`src/rtl/pwm_freq_sequencer.sv`:
```
// PWM carrier generator with a shared half-period counter and glitch-free frequency switching.
// Frequency changes (host select or auto sweep) only take effect at the end of a full period.
module pwm_freq_sequencer #(
    parameter int unsigned CNT_W   = 12,
    parameter int unsigned SWEEP_W = 8
) (
    input  logic               clk,
    input  logic               rst,
    input  logic               run_en,
    input  logic               sel_valid,
    input  logic [2:0]         sel_idx,
    output logic               sel_ready,
    output logic               sel_err,
    input  logic               sweep_en,
    input  logic [SWEEP_W-1:0] sweep_periods,
    output logic               pwm_clk,
    output logic               period_tick,
    output logic [2:0]         cur_idx,
    output logic               busy
);

    typedef enum logic [1:0] {StStop, StRun, StPend} state_e;

    state_e             state_q, state_d;
    logic [CNT_W-1:0]   cnt_q, cnt_d;
    logic [2:0]         cur_idx_q, cur_idx_d;
    logic [2:0]         pend_idx_q, pend_idx_d;
    logic               pwm_clk_q, pwm_clk_d;
    logic               period_tick_q, period_tick_d;
    logic               sel_err_q, sel_err_d;
    logic [SWEEP_W-1:0] sweep_cnt_q, sweep_cnt_d;

    logic [CNT_W-1:0]   tc;
    logic               tc_hit;
    logic               pe;
    logic               accept;
    logic               host_sel;
    logic [SWEEP_W-1:0] sweep_max;
    logic [SWEEP_W-1:0] sweep_inc;
    logic [2:0]         sweep_next_idx;

    // Terminal counts: half period is tc+1 cycles of the 100 MHz clock.
    always_comb begin
        unique case (cur_idx_q)
            3'd0:    tc = CNT_W'(1999);
            3'd1:    tc = CNT_W'(999);
            3'd2:    tc = CNT_W'(666);
            3'd3:    tc = CNT_W'(499);
            3'd4:    tc = CNT_W'(399);
            3'd5:    tc = CNT_W'(332);
            3'd6:    tc = CNT_W'(285);
            default: tc = CNT_W'(1999);
        endcase
    end

    assign sel_ready      = (state_q != StPend);
    assign accept         = sel_valid && sel_ready;
    assign host_sel       = accept && (sel_idx != 3'd7);
    assign tc_hit         = (cnt_q == tc);
    assign pe             = (state_q != StStop) && tc_hit && pwm_clk_q;
    assign sweep_max      = (sweep_periods == '0) ? SWEEP_W'(1) : sweep_periods;
    assign sweep_inc      = sweep_cnt_q + SWEEP_W'(1);
    assign sweep_next_idx = (cur_idx_q == 3'd6) ? 3'd0 : cur_idx_q + 3'd1;

    always_comb begin
        state_d       = state_q;
        cnt_d         = cnt_q;
        cur_idx_d     = cur_idx_q;
        pend_idx_d    = pend_idx_q;
        pwm_clk_d     = pwm_clk_q;
        period_tick_d = 1'b0;
        sel_err_d     = accept && (sel_idx == 3'd7);
        sweep_cnt_d   = sweep_en ? sweep_cnt_q : '0;

        unique case (state_q)
            StStop: begin
                cnt_d       = '0;
                pwm_clk_d   = 1'b0;
                sweep_cnt_d = '0;
                if (host_sel) begin
                    cur_idx_d = sel_idx;
                end
                if (run_en) begin
                    state_d = StRun;
                end
            end
            StRun, StPend: begin
                if (tc_hit) begin
                    cnt_d     = '0;
                    pwm_clk_d = ~pwm_clk_q;
                end else begin
                    cnt_d = cnt_q + CNT_W'(1);
                end
                period_tick_d = pe;

                if (state_q == StRun) begin
                    if (pe && !run_en) begin
                        // Stopping at this boundary: a simultaneous select loads directly.
                        state_d     = StStop;
                        sweep_cnt_d = '0;
                        if (host_sel) begin
                            cur_idx_d = sel_idx;
                        end
                    end else if (host_sel) begin
                        pend_idx_d  = sel_idx;
                        state_d     = StPend;
                        sweep_cnt_d = '0;
                    end else if (pe && sweep_en) begin
                        if (sweep_inc >= sweep_max) begin
                            cur_idx_d   = sweep_next_idx;
                            sweep_cnt_d = '0;
                        end else begin
                            sweep_cnt_d = sweep_inc;
                        end
                    end
                end else if (pe) begin
                    cur_idx_d   = pend_idx_q;
                    sweep_cnt_d = '0;
                    state_d     = run_en ? StRun : StStop;
                end
            end
            default: begin
                state_d = StStop;
            end
        endcase
    end

    always_ff @(posedge clk or posedge rst) begin
        if (rst) begin
            state_q       <= StStop;
            cnt_q         <= '0;
            cur_idx_q     <= 3'd0;
            pend_idx_q    <= 3'd0;
            pwm_clk_q     <= 1'b0;
            period_tick_q <= 1'b0;
            sel_err_q     <= 1'b0;
            sweep_cnt_q   <= '0;
        end else begin
            state_q       <= state_d;
            cnt_q         <= cnt_d;
            cur_idx_q     <= cur_idx_d;
            pend_idx_q    <= pend_idx_d;
            pwm_clk_q     <= pwm_clk_d;
            period_tick_q <= period_tick_d;
            sel_err_q     <= sel_err_d;
            sweep_cnt_q   <= sweep_cnt_d;
        end
    end

    assign pwm_clk     = pwm_clk_q;
    assign period_tick = period_tick_q;
    assign sel_err     = sel_err_q;
    assign cur_idx     = cur_idx_q;
    assign busy        = (state_q != StStop);

endmodule

```
`config.mk`:
```
export PLATFORM = asap7
export DESIGN_NAME = pwm_freq_sequencer
export DESIGN_NICKNAME = d
export VERILOG_FILES = /design/src/rtl/pwm_freq_sequencer.sv
export SDC_FILE = /design/constraint.sdc
export NUM_CORES = 1
export LEC_CHECK = 0
export BUFFER_PORTS_ARGS = -buffer_cell BUFx2_ASAP7_75t_R
export CAP_MARGIN = 20
export CORE_MARGIN = 2
export CORE_UTILIZATION = 60
export CORNER = BC
export CTS_BUF_LIST = BUFx4_ASAP7_75t_R
export CTS_CLUSTER_SIZE = 30
export DETAILED_ROUTE_END_ITERATION = 12
export PLACE_DENSITY = 0.91
export SLEW_MARGIN = 15
export SYNTH_ARGS = -nofsm -noshare
export SYNTH_HDL_FRONTEND = slang
export SYNTH_SLANG_ARGS = --single-unit
```
`constraint.sdc`:
```
# times in ps, capacitances in fF
create_clock -name clk -period 770 [get_ports clk]
set_input_delay 154 -clock clk [delete_from_list [all_inputs] [get_ports clk]]
set_output_delay 154 -clock clk [all_outputs]
set_load 5 [all_outputs]
```
==> results of run 1 <==
per-layer routing:
layer / routed length (um) / vias up / GRT usage [%]
M7: 0 / - / 0
M6: 0 / 0 / 0
M5: 22 / 0 / 1.54
M4: 68 / 23 / 1.85
M3: 328 / 159 / 11.6
M2: 234 / 1521 / 12.7
M1: - / 1072 / -
final timing paths:
check                                from        endpoint  slack, ps  cells past startpoint
min in group asynchronous             rst        cnt_q[5]        161                      2
setup / recovery               state_q[1]       sel_ready        404                      3
hold reg to reg            sweep_cnt_q[7]  sweep_cnt_q[7]         42                      1
hold / removal             sweep_cnt_q[7]  sweep_cnt_q[7]         42                      1
max in group asynchronous             rst      state_q[0]        580                      2
setup reg to reg               state_q[0]       cnt_q[11]        430                      9
layout make-up:
type | count | area share [%]
flip-flops and latches | 31 | 29.0
multi-input cells | 210 | 54.3
clock inverters | 2 | 0.288
well taps | 56 | 4.03
inverters | 33 | 3.63
clock buffers | 5 | 1.26
tie cells | 31 | 3.35
repair buffers | 23 | 4.14
metrics by stage:
step | util [%] | hold WS, ps | instance area, um^2 | instances
4_1_cts | 68.9 | 41.9 | 40.5 | 391
6_report | 68.9 | 41.7 | 40.5 | 391
2_1_floorplan | - | 39.7 | 38.3 | 322
5_1_grt | 68.9 | 42.6 | 40.5 | 391
3_5_place_dp | 67.9 | 41.7 | 39.9 | 384
3_3_place_gp | 67.9 | 40.5 | 39.9 | 384
where the power goes:
part	switching (mW)	internal, mW
clock	0.0201	0.0164
combinational	0.0814	0.0732
sequential	0.0272	0.0564
total	0.129	0.146
cells in the mapped netlist (2+ instances only):
library cell  count  share of area (%)
AND2x2            5                1.2
AND3x1           22                5.2
AND4x1            9                2.5
AND4x2            2               0.63
AND5x1            3               0.95
AO21x1           19                4.5
AO32x1            3               0.95
AOI21x1           3               0.95
BUFx2             8                1.6
BUFx4f            3               0.95
BUFx6f            3                1.2
DFFASRHQNx1      31                 32
INVx1            31                3.7
INVx2             2               0.32
NAND2x1          27                6.4
NAND3x1           3                1.3
NOR2x1           14                3.3
OA211x2           7                2.2
OA21x2           18                5.0
OA22x2            2               0.79
OA31x2            3                1.8
OAI21x1          11                3.5
OAI22x1           2               0.79
OR2x2            14                3.3
OR3x1            17                4.0
OR4x1             5                1.4
OR4x2             2               0.63
XNOR2x2           4                1.7
XOR2x2            5                2.2
state kept, by name, summed over array words and instances, names as in the netlist:
register     count
sel_err          1
cur_idx          3
state_q          2
pend_idx_q       3
pwm_clk          1
cnt_q           12
sweep_cnt_q      8
period_tick      1
cell families after synthesis:
group / count (synthesis)
other: 1
AOI/OAI and AO/OA: 74
buffers and inverters: 50
DFF: 31
and+or+nand+nor: 126
adders and majority gates: 1
xor gates and xnor gates: 9
==> metrics.txt, run 1 <==
outcome=completed; H-tree levels=2; peak fanout along the critical path=11; DP HPWL=503 um; Largest delay share family, worst path=flip-flops; setup bufs post-CTS=0; Power Density=6780 nW/um^2; clk sinks=31; number of global-route vias before repair=2428; top_reg_cell synth=DFFASRHQNx1; Max VDD drop=1.79 mV; Slew headroom=40.2%; post-route ant nets=0; starting density of the core=62.8%; Synth async-reset ratio=100%; first-pass GRT wire length=1070 um; HP Class=flop to flop; Ports=24; Ys Warns=1; P&R area growth vs syn=9.67%; Simple-Gate Fraction of Synth Area=31.9%; MaxCap Viol Count=0; RSZ-0062 raised after global routing=no; Critical Path AT=212 ps; setup slack after layout=404 ps; total chip power=0.275 mW; WL per Instance=1.67 um; later-pin clock latency in the skew report=40 ps; maximum clock rate=2.73 GHz; Antenna Cells=0; layout cell share with drive strength beyond 1=29.6%; Unique masters post-synth=43; sequential-to-total area share from yosys stat=31.8%; Final setup viols=0; port bufs=23; die width=11.8 um; total CTS buffers=5; crit end category=output port; CTS tree=done; multi-input logic area=22.0 um^2; Register Area=11.8 um^2; row count=28; Final Hold Vio Count=0; Root Driver=BUFx4; Core Region=58.8 um^2; Leak=21.2 nW; Die ar.=140 um^2; Synth Area per Inst=0.127 um^2; grt ovf=0; synthesized area=36.9 um^2; filler cell count=313; post_cts resized=0; clock-pin slew on the worst setup and hold paths=14 ps; period utilization=47.6%; Post-Place Setup Slack=399 ps; worst endpoint required time=616 ps; total number of vias=2775; die height=11.8 um; GRT Resource Usage Total=5.71%; largest net degree at the start of global routing=32; initial DRC count=68; adder-cell share of the synthesized area=0.355%; largest family of logic cells by synthesized area=simple AND/OR/NAND/NOR gates; CP Cell Sequence=INVx1, NAND2x1, BUFx2; fin crit period=366 ps; Crit Path Category=flop to output port; worst slew pin tran=191 ps; most frequent cells in the layout=INVx1, DFFASRHQNx1, TIEHIx1; hold_buf cts=0; Total Wirelength=653 um; Cells after Synth=292; Setup TNS Final=0 ps; WP buf/inv=2; Fin Clk Skew=2.15 ps; CTS max path bufs=2; startpoint types=flop; DR vias/cell=7.10; NumNets Final=351; Worst path max stage delay=74 ps; Seq cells post-synth=31; XOR/XNOR Fraction of Synth Area=3.91%; fin. max-slew vios=0; Final Wtd Congestion=0.545; slowest library cell on the worst path=DFFASRHQNx1; DR DRC count=0; compound-gate portion of the synthesized area=23.4%; router iterations before antenna repair=2
(Power assumes the default switching activity.)
==> inputs of run 2 (changes only) <==
--- a/config.mk
+++ b/config.mk
@@ -8,12 +8,12 @@
 export BUFFER_PORTS_ARGS = -buffer_cell BUFx2_ASAP7_75t_R
 export CAP_MARGIN = 20
 export CORE_MARGIN = 2
-export CORE_UTILIZATION = 60
+export CORE_UTILIZATION = 56
 export CORNER = BC
 export CTS_BUF_LIST = BUFx4_ASAP7_75t_R
 export CTS_CLUSTER_SIZE = 30
 export DETAILED_ROUTE_END_ITERATION = 12
-export PLACE_DENSITY = 0.91
+export PLACE_DENSITY = 0.89
 export SLEW_MARGIN = 15
 export SYNTH_ARGS = -nofsm -noshare
 export SYNTH_HDL_FRONTEND = slang
==> constraint.sdc (replaced) <==
# times in ps, capacitances in fF
create_clock -name clk -period 320 [get_ports clk]
set_input_delay 64 -clock clk [delete_from_list [all_inputs] [get_ports clk]]
set_output_delay 64 -clock clk [all_outputs]
set_load 5 [all_outputs]
==> run 2 against run 1 <==
  * Die area increased by 4.7%
  * Clock skew is 0.14 ps higher
  * First-iteration DRC count increased by 75%
  * Largest power group unchanged
  * Cell count rose by 4.3%
  * Flip-flop and latch count unchanged
  * Global-route usage decreased by 0.14 points
  * Setup slack got worse by 370 ps
  * Critical path type is now flop to flop
  * Power rose to 2.5 times the previous value
  * Utilization shrank 2.5 points
  * Critical path depth increased by 6
  * Sequential share of layout area down 0.93 points
  * Clock power rose by 150%
==> metrics.txt, run 2 (synthesis results as in run 1) <==
outcome=completed; worst slew pin tran=193 ps (+1.65 ps); Antenna Cells=0 (unchanged); most frequent cells in the layout=INVx1, DFFASRHQNx1, TIEHIx1; DR DRC count=0 (unchanged); Largest Register=cnt_q; multi-input logic area=22.0 um^2 (unchanged); later-pin clock latency in the skew report=40 ps (about the same); DP HPWL=546 um (+8.7%); total CTS buffers=5 (unchanged); fin crit period=290 ps; MaxCap Viol Count=0 (unchanged); Cells on Worst Hold Path=3 (+2); HP Class=input port to flop; Finished Cell Area=41.9 um^2 (+3.3%); post-route ant nets=0 (unchanged); setup bufs post-CTS=0 (unchanged); fin. max-slew vios=0 (unchanged); router iterations before antenna repair=3 (+1); Total Wirelength=682 um (+4.4%); post_cts resized=0 (unchanged); NumNets Final=365 (+4.0%); worst-case reg-to-reg path depth=9 (unchanged); DR vias/cell=6.88 (-3.1%); Worst path max stage delay=45 ps (-29 ps); RSZ-0062 raised after global routing=no; die height=12.1 um (+2.3%); Post-Place Cells=400 (+4.2%); Final Wtd Congestion=0.587 (+7.6%); maximum clock rate=3.45 GHz; R2R Path Start=state_q[1]; slowest library cell on the worst path=DFFASRHQNx1; CP Cell Sequence=NOR2x1, OR3x1, OR3x1, OR3x1, OR2x2, OR3x1, OR3x1, XOR2x2, AND2x2; final non-filler cell total=408 (+4.3%); port bufs=23 (unchanged); Fin Clk Skew=2.29 ps (+0.137 ps); Largest delay share family, worst path=simple AND/OR/NAND/NOR gates; GRT Resource Usage Total=5.57% (-0.14 points); total chip power=0.689 mW (+150%); M4 wire len=71 um (+4.4%); Ports=24 (unchanged); number of global-route vias before repair=2544 (+4.8%); Crit Path Category=flop to flop; Leak=22.7 nW (+7.1%); layout cell share with drive strength beyond 1=32.6% (+3.0 points); Core Region=63.0 um^2 (+7.2%); Slew headroom=39.7% (-0.52 points); H-tree levels=2 (unchanged); Die ar.=147 um^2 (+4.7%); wl on M2=244 um (+4.3%); period utilization=90.5%; Max VDD drop=5.20 mV (+190%); clk sinks=31 (unchanged); Root Driver=BUFx4; starting density of the core=58.6% (-4.2 points); crit end category=flop; worst endpoint required time=348 ps (-268 ps); clock-pin slew on the worst setup and hold paths=14 ps (about the same); placed cell area=41.2 um^2 (+3.2%); Setup TNS Final=0 ps (unchanged); M3 Wirelength=346 um (+5.5%); Final setup viols=0 (unchanged); grt ovf=0 (unchanged); first-pass GRT wire length=1130 um (+5.6%); WP buf/inv=0 (-2); total number of vias=2806 (+1.1%); largest net degree at the start of global routing=32 (unchanged); Critical Path AT=317 ps (+105 ps); min-delay src=run_en; Power Density=16500 nW/um^2 (+140%); peak fanout along the critical path=4 (-7); max FFs per register=12 (unchanged); Largest regs=cnt_q (12), sweep_cnt_q (8); fin util=66.4% (-2.5 points); Register Area=11.8 um^2 (unchanged); internal reg-to-reg setup slack=30 ps (-400 ps); CTS tree=done; Top cell by count, worst path=OR3x1; filler cell count=324 (+3.5%); hold_buf cts=0 (unchanged); Hold Path Sink=state_q[0]; WL per Instance=1.67 um (about the same); P&R area growth vs syn=13.3%; R2R Path End=cnt_q[11]; CTS max path bufs=2 (unchanged); initial DRC count=119 (+75%); startpoint types=flop; die width=12.1 um (+2.3%); Final Hold Vio Count=0 (unchanged); row count=29 (+3.6%)
run 2: cell count changes in the layout (fill, tap and decap cells not counted), sizes merged:
cell	previous run	this run
BUF	28	42
INV	35	36
run 2: report_power, final:
group / leakage [nW] / switching (mW) / internal [mW] / total [mW]
combinational: 19.0 / 0.236 / 0.197 / 0.432
sequential: 3.27 / 0.0310 / 0.136 / 0.167
clock: 0.478 / 0.0500 / 0.0403 / 0.0903
run 2: worst max-delay path by stage:
stage / from / endpoint / cells after the start
2_1_floorplan: sweep_cnt_q[2] / cur_idx[1] / 11
3_3_place_gp: cur_idx[2] / cur_idx[1] / 10
3_5_place_dp: state_q[1] / cnt_q[11] / 9
4_1_cts: state_q[1] / cnt_q[11] / 9
5_1_grt: cur_idx[1] / sweep_cnt_q[6] / 11
6_report: state_q[1] / cnt_q[11] / 9
run 2: final cells by class:
class,count,area share (%)
multi-input cells,210,52.6
repair buffers,37,6.93
inverters,33,3.52
tie cells,31,3.24
flip-flops and latches,31,28.1
well taps,58,4.04
clock buffers,5,1.22
clock inverters,3,0.418
run 2: metrics by stage:
stage | setup WS [ps] | hold WS [ps]
3_5_place_dp | 33.2 | 40.9
2_1_floorplan | 31.6 | 39.7
6_report | 30.4 | 37.2
3_3_place_gp | 37.4 | 40.6
5_1_grt | 21.8 | 37.8
4_1_cts | 31.2 | 36.4
run 2: per-layer routing:
metal / track usage (%) / share of wire, % / up-vias
M3: 11.5 / 51 / 159
M6: 0 / 0 / 0
M2: 12.2 / 36 / 1531
M7: 0 / 0 / -
M5: 1.43 / 2.9 / 0
M1: - / - / 1101
M4: 1.84 / 10 / 15
run 2: tightest hold or removal path: stages:
cell	delay, ps
BUFx2	12
AOI22x1	7
NOR2x1	6
